<file path="config.mk">
export PLATFORM = ihp-sg13g2
export DESIGN_NAME = password_display_unit
export DESIGN_NICKNAME = d
export VERILOG_FILES = /design/src/rtl/password_display_unit.sv
export SDC_FILE = /design/constraint.sdc
export NUM_CORES = 1
export LEC_CHECK = 0
export BUFFER_PORTS_ARGS = -buffer_cell sg13g2_buf_2
export CORE_UTILIZATION = 45
export DETAILED_ROUTE_END_ITERATION = 8
export GPL_ROUTABILITY_DRIVEN = 1
export HOLD_SLACK_MARGIN = 0.03
export PLACE_DENSITY = 0.71
export SLEW_MARGIN = 30
export SYNTH_ARGS = -nofsm -noshare
export SYNTH_HDL_FRONTEND = slang
export SYNTH_SLANG_ARGS = --single-unit
</file>
<file path="constraint.sdc">
create_clock -name Clk -period 1.55 [get_ports Clk]
set_clock_uncertainty 0.05 [all_clocks]
set_input_delay 0.155 -clock Clk [delete_from_list [all_inputs] [get_ports Clk]]
set_output_delay 0.155 -clock Clk [all_outputs]
set_load 0.03 [all_outputs]
</file>
<file path="src/rtl/password_display_unit.sv">
// password_display_unit: clock divider, 4-bit serial password checker with timeout, 4-digit 7-segment driver
module password_display_unit #(
    parameter int         DIV_MAX        = 24999999,
    parameter int         DIV_WIDTH      = 25,
    parameter logic [3:0] PASSWORD       = 4'b1011,
    parameter int         TIMEOUT_CYCLES = 500000000,
    parameter int         SCAN_MAX       = 49999
) (
    input  logic       Clk,
    input  logic       Reset_n,
    input  logic       StartValidation,
    input  logic       SelectValue,
    input  logic       ConfirmButton,
    input  logic [2:0] DisplayMode,
    output logic       DivClk,
    output logic       CurrPass,
    output logic       WrongPass,
    output logic       TimeOut,
    output logic       DisplayValue,
    output logic [1:0] DisplayIndex,
    output logic [3:0] Anodes,
    output logic [7:0] Cathodes
);
    localparam int TW = $clog2(TIMEOUT_CYCLES + 1);
    localparam int SW = $clog2(SCAN_MAX + 1);

    typedef enum logic [2:0] {ST_IDLE, ST_ENTRY, ST_CORRECT, ST_WRONG, ST_TIMEOUT} state_t;

    state_t               state;
    logic [DIV_WIDTH-1:0] div_cnt;
    logic [TW-1:0]        tcnt;
    logic [SW-1:0]        scan_cnt;
    logic [1:0]           digit;
    logic [2:0]           code;
    logic [2:0]           start_sr, sel_sr, conf_sr;
    logic [7:0]           seg;

    // bit [1] is the synchronized level, bit [2] its previous value
    wire start_lvl  = start_sr[1];
    wire start_edge = start_sr[1] & ~start_sr[2];
    wire sel_edge   = sel_sr[1] & ~sel_sr[2];
    wire conf_edge  = conf_sr[1] & ~conf_sr[2];

    // two-flop synchronizers plus one delay stage for edge detection
    always_ff @(posedge Clk or negedge Reset_n) begin
        if (!Reset_n) begin
            start_sr <= '0;
            sel_sr   <= '0;
            conf_sr  <= '0;
        end else begin
            start_sr <= {start_sr[1:0], StartValidation};
            sel_sr   <= {sel_sr[1:0], SelectValue};
            conf_sr  <= {conf_sr[1:0], ConfirmButton};
        end
    end

    // divider: DivClk toggles once per DIV_MAX+1 cycles
    always_ff @(posedge Clk or negedge Reset_n) begin
        if (!Reset_n) begin
            div_cnt <= '0;
            DivClk  <= 1'b0;
        end else if (div_cnt == DIV_WIDTH'(DIV_MAX)) begin
            div_cnt <= '0;
            DivClk  <= ~DivClk;
        end else begin
            div_cnt <= div_cnt + DIV_WIDTH'(1);
        end
    end

    // checker FSM; start edge restarts from anywhere and outranks button edges
    always_ff @(posedge Clk or negedge Reset_n) begin
        if (!Reset_n) begin
            state        <= ST_IDLE;
            code         <= '0;
            tcnt         <= '0;
            DisplayIndex <= 2'd0;
            DisplayValue <= 1'b0;
            CurrPass     <= 1'b0;
            WrongPass    <= 1'b0;
            TimeOut      <= 1'b0;
        end else if (start_edge) begin
            state        <= ST_ENTRY;
            code         <= '0;
            tcnt         <= '0;
            DisplayIndex <= 2'd0;
            DisplayValue <= 1'b0;
            CurrPass     <= 1'b0;
            WrongPass    <= 1'b0;
            TimeOut      <= 1'b0;
        end else if (state == ST_ENTRY) begin
            if (!start_lvl) begin
                state <= ST_IDLE;
            end else if (conf_edge) begin
                tcnt <= '0;
                if (DisplayIndex != 2'd3) begin
                    code[2'd2 - DisplayIndex] <= DisplayValue;
                    DisplayIndex <= DisplayIndex + 2'd1;
                    DisplayValue <= 1'b0;
                end else if ({code, DisplayValue} == PASSWORD) begin
                    state    <= ST_CORRECT;
                    CurrPass <= 1'b1;
                end else begin
                    state     <= ST_WRONG;
                    WrongPass <= 1'b1;
                end
            end else begin
                if (sel_edge)
                    DisplayValue <= ~DisplayValue;
                if (tcnt == TW'(TIMEOUT_CYCLES - 1)) begin
                    state   <= ST_TIMEOUT;
                    TimeOut <= 1'b1;
                end else begin
                    tcnt <= tcnt + TW'(1);
                end
            end
        end
    end

    // digit scan: each digit is shown for SCAN_MAX+1 cycles
    always_ff @(posedge Clk or negedge Reset_n) begin
        if (!Reset_n) begin
            scan_cnt <= '0;
            digit    <= 2'd0;
        end else if (scan_cnt == SW'(SCAN_MAX)) begin
            scan_cnt <= '0;
            digit    <= digit + 2'd1;
        end else begin
            scan_cnt <= scan_cnt + SW'(1);
        end
    end

    // segment pattern for the digit currently selected
    always_comb begin
        seg = 8'hFF;
        case (DisplayMode)
            3'b000:  seg = digit < DisplayIndex ? 8'hBF :
                           digit == DisplayIndex ? (DisplayValue ? 8'hF9 : 8'hC0) : 8'hFF;
            3'b001:  seg = digit == 2'd0 ? 8'h8E : digit == 2'd1 ? 8'hC1 : 8'hC7;
            3'b010:  seg = digit == 2'd0 ? 8'h86 : digit == 2'd3 ? 8'hA3 : 8'hAF;
            3'b011:  seg = 8'hBF;
            default: seg = 8'hFF;
        endcase
    end

    // registered display outputs
    always_ff @(posedge Clk or negedge Reset_n) begin
        if (!Reset_n) begin
            Anodes   <= 4'b1111;
            Cathodes <= 8'hFF;
        end else begin
            Anodes   <= ~(4'b0001 << digit);
            Cathodes <= seg;
        end
    end
endmodule

</file>
==> flow_metrics.py, run 1 <==
metrics = {
    "timing": {
        "slew_viol_final": 0,
        "timing.fmax_mhz": 684,
        "relSlewSlack_pct": 88.4,
        "rsz0062_at_grt": "false",
        "hold_violations": 0,
        "drv_fanout": 1,
        "fin_crit_sh_pct": 94.3,
        "fin_hold_ws_ns": 0.0528,
        "fin_crit_ns": 1.46,
        "fin_tns_setup_ns": 0,
        "worstMarginPinSlew_ns": 0.291,
        "setup-violations-final": 0,
    },
    "min_path": {
        "holdPathEnd": "Cathodes[5]$_DFF_PN1_",
        "hold_path.class": "in -> reg",
        "whs_path_depth": 3,
        "min-delay-start": "DisplayMode[1]",
    },
    "synth": {
        "netlist_instances": 571,
        "ys_seq_area_share_pct": 53.7,
        "synth-seq-cells": 105,
        "synth_fp_nets": 579,
        "syn_area_per_cell_sq_um": 16.8,
        "synth.distinct_cells": 31,
        "synth.cell_area_sq_um": 9570,
        "ys.warnings.count": 1,
    },
    "final_layout": {
        "finalInstanceArea_sq_um": 10800,
        "utilization_pct": 51.7,
        "final_common_cell": "dfrbpq_1",
        "antenna_cells": 0,
        "area_delta_synth_final_pct": 12.8,
        "drive_gt1_share_pct": 9.44,
        "nets": 649,
        "layout_common_cells": "dfrbpq_1, nor2_1, nand2_1",
    },
    "die": {
        "ios": 27,
        "num_rows": 38,
        "core_sq_um": 20900,
        "dieArea_sq_um": 32700,
        "chipHeight_um": 181,
        "tap_cells": 0,
        "dieWidth_um": 181,
        "initial_core_util_pct": 45.8,
    },
    "grt": {
        "grt_max_degree": 17,
        "grt_overflow": 0,
        "grt_antenna_before_repair": 0,
        "globalRouteTotalUtil_pct": 6.38,
        "grt_pass1_vias": 4230,
        "grt_pass1_wl_mm": 25.3,
    },
    "routing": {
        "drtIter0Drc": 204,
        "drc": 0,
        "dr_total_vias": 4146,
        "viasPerCell": 6.42,
        "wl_mm": 15.0,
        "drtPass1Iterations": 4,
        "ant_nets": 0,
        "routedWlPerCell_um": 23.2,
    },
    "power": {
        "leakagePower_nw": 688,
        "power_density_nw_per_um2": 606,
        "ir_drop_mv": 11.4,
        "seqPwrFrac_pct": 58.3,
        "pwr-share-clk_pct": 35.8,
        "combPwrFrac_pct": 5.9,
        "p_sw_share_pct": 16.8,
        "p_sw_mw": 1.10,
        "power.internal_mw": 5.45,
    },
    "worst_setup_path": {
        "arrival_ns": 1.58,
        "r2r-end": "tcnt[28]$_DFFE_PN0P_",
        "crit_fanout": 8,
        "startpoint_type": "register",
        "critPathTopFamily": "simple AND/OR/NAND/NOR gates",
        "r2r_start": "tcnt[0]$_DFFE_PN0P_",
        "cp_slowest_cell": "dfrbpq_1",
        "critical_path_class": "reg -> reg",
        "r2r_cells": 8,
        "worstPathCellList": "nand4_1 -> buf_2 -> nor3_1 -> buf_1 -> buf_1 -> nand2_1 -> or4_1 -> o21ai_1",
        "end_kind": "register",
        "path_buf_inv": 3,
        "cp_data_required_time_ns": 1.67,
        "cp_slowest_stage_delay_ns": 0.22,
        "cp_common_cell": "buf_1",
        "reg2reg_slack_ns": 0.09,
    },
    "clocking": {
        "cts_made_buffers": 17,
        "cts_tree": "done",
        "clk_latency_ns": 0.30,
        "cts.sinks": 105,
        "htreeDepth": 4,
        "clockRootBuffer": "buf_8",
        "clk_path_buf_depth": 2,
        "path_clk_slew_ns": 0.03,
    },
    "placement": {
        "io_buffers": 25,
        "placed_area_sq_um": 9930,
        "place.gp.congestion": 0.475,
        "place_hpwl_mm": 11.1,
    },
    "run_status": {
        "status": "complete, but fails checks",
        "violations": "max-fanout violations",
    },
    "job": {
        "drv_cap": 0,
    },
}
how the worst max path moves through the flow:
| stage | slack [ns] | to | start | cells past startpoint |
|---|---|---|---|---|
| final | 0.09 | tcnt[28]$_DFFE_PN0P_ | tcnt[0]$_DFFE_PN0P_ | 8 |
| after global routing | 0.001 | tcnt[9]$_DFFE_PN0P_ | start_sr[1]$_DFF_PN0_ | 7 |
| after CTS | 0.13 | tcnt[27]$_DFFE_PN0P_ | tcnt[0]$_DFFE_PN0P_ | 6 |
| after detailed placement | 0.12 | tcnt[28]$_DFFE_PN0P_ | tcnt[0]$_DFFE_PN0P_ | 7 |
| after global placement | 0.16 | tcnt[28]$_DFFE_PN0P_ | tcnt[0]$_DFFE_PN0P_ | 7 |
| after floorplan | 0.27 | tcnt[22]$_DFFE_PN0P_ | start_sr[1]$_DFF_PN0_ | 9 |
stage by stage:
stage	cells	total power [mW]	worst slack, ns
2_1_floorplan	571	4.07	0.273
3_3_place_gp	617	4.22	0.160
3_5_place_dp	617	4.23	0.122
4_1_cts	645	6.60	0.127
5_1_grt	646	6.75	0.00140
6_report	646	6.55	0.0884
layer usage:
layer | vias up | GRT usage [%] | routed length [um]
Metal5 | - | 0 | 0
Metal2 | 1872 | 16.9 | 8180
Metal4 | 0 | 0 | 413
Metal3 | 96 | 9.46 | 6390
Metal1 | 2178 | - | -
synth_stat cells (all sizes together):
library cell	n	share of area, %
o21ai	39	3.7
and4	3	0.45
nand3	34	3.2
a21oi	32	3.0
and3	7	0.93
nor4	10	1.6
nand4	32	3.6
or4	3	0.45
nand2	48	3.6
a21o	7	0.93
nor2	52	4.0
tiehi	1	0.076
buf	34	3.0
a221oi	3	0.45
nor3	15	1.5
and2	16	1.5
dfrbpq	105	54
xnor2	20	3.0
mux2	5	0.95
a22oi	12	1.4
xor2	23	3.5
or2	4	0.38
or3	4	0.53
nor2b	15	1.4
nand2b	8	0.76
inv	39	2.2
registers in the layout (all words and copies together) (netlist names), 3 cells and up:
register  count
sel_sr        3
code          3
scan_cnt     16
conf_sr       3
Cathodes      7
Anodes        4
state         3
start_sr      3
div_cnt      25
tcnt         29
worst min-delay path, cell delays in order:
cell and delay [ns]:
buf_2 0.09, nand2_1 0.05, a21oi_1 0.07
cells by family (layout without fill, tap and decap cells):
kind of cell           after synthesis  count (layout)  share of synthesized area, %
AND/OR/NAND/NOR                    251             251                          24.1
buffers and inverters               73             148                          5.18
XOR/XNOR                            43              43                          6.52
other                                1               1                        0.0758
multiplexers                         5               5                         0.948
flip-flops                         105             105                          53.7
AO/OA/AOI/OAI                       93              93                          9.47
cell type report:
cell class	instances	area, sq um
clock buffer	17	749
timing repair buffer	85	720
inverter	39	212
sequential	105	5140
clock inverter	7	38.1
fill	1170	10100
tie	1	7.26
multi-input combinational	392	3920
power by group through the flow:
| stage | clock network (mW) | logic [mW] | registers, mW |
|---|---|---|---|
| after global routing | 2.49 | 0.434 | 3.82 |
| final | 2.34 | 0.389 | 3.81 |
| after CTS | 2.39 | 0.391 | 3.81 |
| after floorplan | 0 | 0.225 | 3.85 |
| after global placement | 0 | 0.374 | 3.84 |
| after detailed placement | 0 | 0.381 | 3.85 |
what timing repair did:
item,in CTS,in global routing
hold buffers,4,0
gates resized for setup,0,1
setup endpoints to repair,0,5
hold endpoints to repair,9,0
setup buffers,0,1
Note: power is estimated with default switching activity, not from simulation.
==> run 2: changes to the inputs <==
- CORE_UTILIZATION: 45 -> 65
- PLACE_DENSITY: 0.71 -> 0.94
- clock period: 1.55 -> 1.7 ns (I/O delays scaled with it)
==> flow_metrics.py, run 2 (same netlist as run 1, synthesis figures left out) <==
metrics = {
    "routing": {
        "dr_wl_metal4_mm": 1.08,
        "wl_metal2_mm": 9.03,
        "wl_metal3_mm": 6.30,
        "dr_total_vias": 4442,
        "drtPass1Iterations": 4,
        "routedWlPerCell_um": 25.7,
        "viasPerCell": 6.96,
        "ant_nets": 0,
        "drc": 0,
        "wl_mm": 16.4,
        "drtIter0Drc": 349,
    },
    "final_layout": {
        "area_delta_synth_final_pct": 8.49,
        "antenna_cells": 0,
        "drive_gt1_share_pct": 8.31,
        "fill_cells": 568,
        "reg_top3": "tcnt x29, div_cnt x25, scan_cnt x16",
        "final_common_cell": "dfrbpq_1",
        "seqCellArea_sq_um": 5140,
        "largest_reg_flops": 29,
        "utilization_pct": 73.3,
        "multi_input_comb_area_sq_um": 3920,
        "top_register": "tcnt",
        "nets": 641,
        "layout_common_cells": "dfrbpq_1, nor2_1, nand2_1",
    },
    "worst_setup_path": {
        "cp_data_required_time_ns": 1.87,
        "cp_common_cell": "nand4_1",
        "cp-startpoint": "div_cnt[0]$_DFF_PN0_",
        "crit_fanout": 7,
        "critical_path_class": "reg -> reg",
        "cp_slowest_cell": "nor4_2",
        "r2r_start": "div_cnt[0]$_DFF_PN0_",
        "path_buf_inv": 1,
        "critPathTopFamily": "simple AND/OR/NAND/NOR gates",
        "end_kind": "register",
        "arrival_ns": 1.74,
        "worstPathCellList": "nand4_1 -> buf_1 -> nor4_2 -> nand4_1 -> xor2_1 -> nor2_2",
        "cp_slowest_stage_delay_ns": 0.32,
        "startpoint_type": "register",
    },
    "timing": {
        "setup-violations-final": 0,
        "timing.fmax_mhz": 635,
        "slew_viol_final": 0,
        "fin_crit_sh_pct": 92.7,
        "relSlewSlack_pct": 83.7,
        "worstMarginPinSlew_ns": 0.408,
        "fin_tns_setup_ns": 0,
        "fin_crit_ns": 1.58,
        "hold_violations": 0,
        "rsz0062_at_grt": "false",
        "drv_fanout": 1,
    },
    "die": {
        "core_sq_um": 14200,
        "tap_cells": 0,
        "ios": 27,
        "dieArea_sq_um": 24400,
        "num_rows": 31,
        "initial_core_util_pct": 67.5,
        "dieWidth_um": 156,
        "chipHeight_um": 156,
    },
    "clocking": {
        "cts_tree": "done",
        "htreeDepth": 4,
        "cts_resized": 0,
        "hold_buffers": 6,
        "clockRootBuffer": "buf_4",
        "cts_made_buffers": 17,
        "cts_setup_buffers": 0,
        "path_clk_slew_ns": 0.04,
        "cts.sinks": 105,
        "clk_path_buf_depth": 2,
        "clk_latency_ns": 0.34,
    },
    "placement": {
        "io_buffers": 25,
        "place_hpwl_mm": 11.6,
        "place.gp.congestion": 0.478,
    },
    "power": {
        "power_density_nw_per_um2": 496,
        "power.internal_mw": 4.26,
        "ir_drop_mv": 5.44,
        "p_sw_share_pct": 17.3,
        "combPwrFrac_pct": 7.1,
        "seqPwrFrac_pct": 67.4,
        "pwr-share-clk_pct": 25.5,
        "leakagePower_nw": 306,
        "p_sw_mw": 0.891,
        "total_power_mw": 5.15,
    },
    "min_path": {
        "min-delay-start": "DisplayMode[0]",
        "hold_path.class": "in -> reg",
    },
    "job": {
        "drv_cap": 0,
    },
    "grt": {
        "grt_max_degree": 17,
        "grt_antenna_before_repair": 0,
        "grt_pass1_vias": 4281,
        "globalRouteTotalUtil_pct": 9.58,
        "grt_pass1_wl_mm": 27.3,
        "grt_overflow": 0,
    },
    "run_status": {
        "status": "complete, but fails checks",
        "violations": "max-fanout violations",
    },
}
run 2: cell count changes in the layout (fill, tap and decap cells not counted):
cell | previous run | this run
buf_16 | 16 | 0
buf_8 | 1 | 16
buf_2 | 37 | 29
buf_1 | 44 | 42
dlygate4sd3_1 | 4 | 6
buf_4 | 0 | 1
run 2: final timing paths:
check / slack [ns] / cells past startpoint / to
setup / recovery: 0.12 / 6 / div_cnt[21]$_DFF_PN0_
min in group asynchronous: 0.38 / 2 / div_cnt[22]$_DFF_PN0_
hold reg to reg: 0.15 / 0 / start_sr[1]$_DFF_PN0_
setup reg to reg: 0.12 / 6 / div_cnt[21]$_DFF_PN0_
max in group asynchronous: 0.67 / 4 / tcnt[16]$_DFFE_PN0P_
hold / removal: 0.09 / 4 / Cathodes[3]$_DFF_PN1_
run 2: worst register-to-register path, delay by kind of cell (launching register included):
family / cells / stage delay (ns)
buf+inv: 1 / 0.15
xor+xnor: 1 / 0.16
flops: 1 / 0.24
simple gates: 4 / 0.85
run 2: routing by layer:
layer   track usage (%)  share of wire [%]  vias up
Metal5                0              0.030        -
Metal4            0.392                6.6        2
Metal3             12.9                 38      224
Metal2             26.6                 55     2051
Metal1                -                  -     2165
run 2: power by group through the flow:
stage               clock (mW)  sequential, mW  combinational [mW]
global placement             0            3.50               0.328
global route              1.43            3.48               0.400
floorplan                    0            3.51               0.205
CTS                       1.33            3.47               0.360
finish                    1.32            3.47               0.364
detailed placement           0            3.51               0.343
run 2: final cells by class:
| cell class | instances | area share, % |
|---|---|---|
| flip-flops and latches | 105 | 49.5 |
| clock buffers | 17 | 3.77 |
| inverters | 39 | 2.04 |
| tie cells | 1 | 0.0699 |
| multi-input cells | 392 | 37.8 |
| repair buffers | 77 | 6.41 |
| clock inverters | 7 | 0.367 |
run 2: stage by stage:
| step | setup slack, ns | hold slack (ns) | instance area, sq um | cells |
|---|---|---|---|---|
| finish | 0.125 | 0.0856 | 10400 | 638 |
| global route | 0.0415 | 0.0839 | 10400 | 638 |
| CTS | 0.167 | 0.0607 | 10400 | 638 |
| detailed placement | 0.178 | 0.139 | 9860 | 608 |
| global placement | 0.286 | 0.135 | 9860 | 608 |
| floorplan | 0.423 | 0.134 | 9570 | 571 |
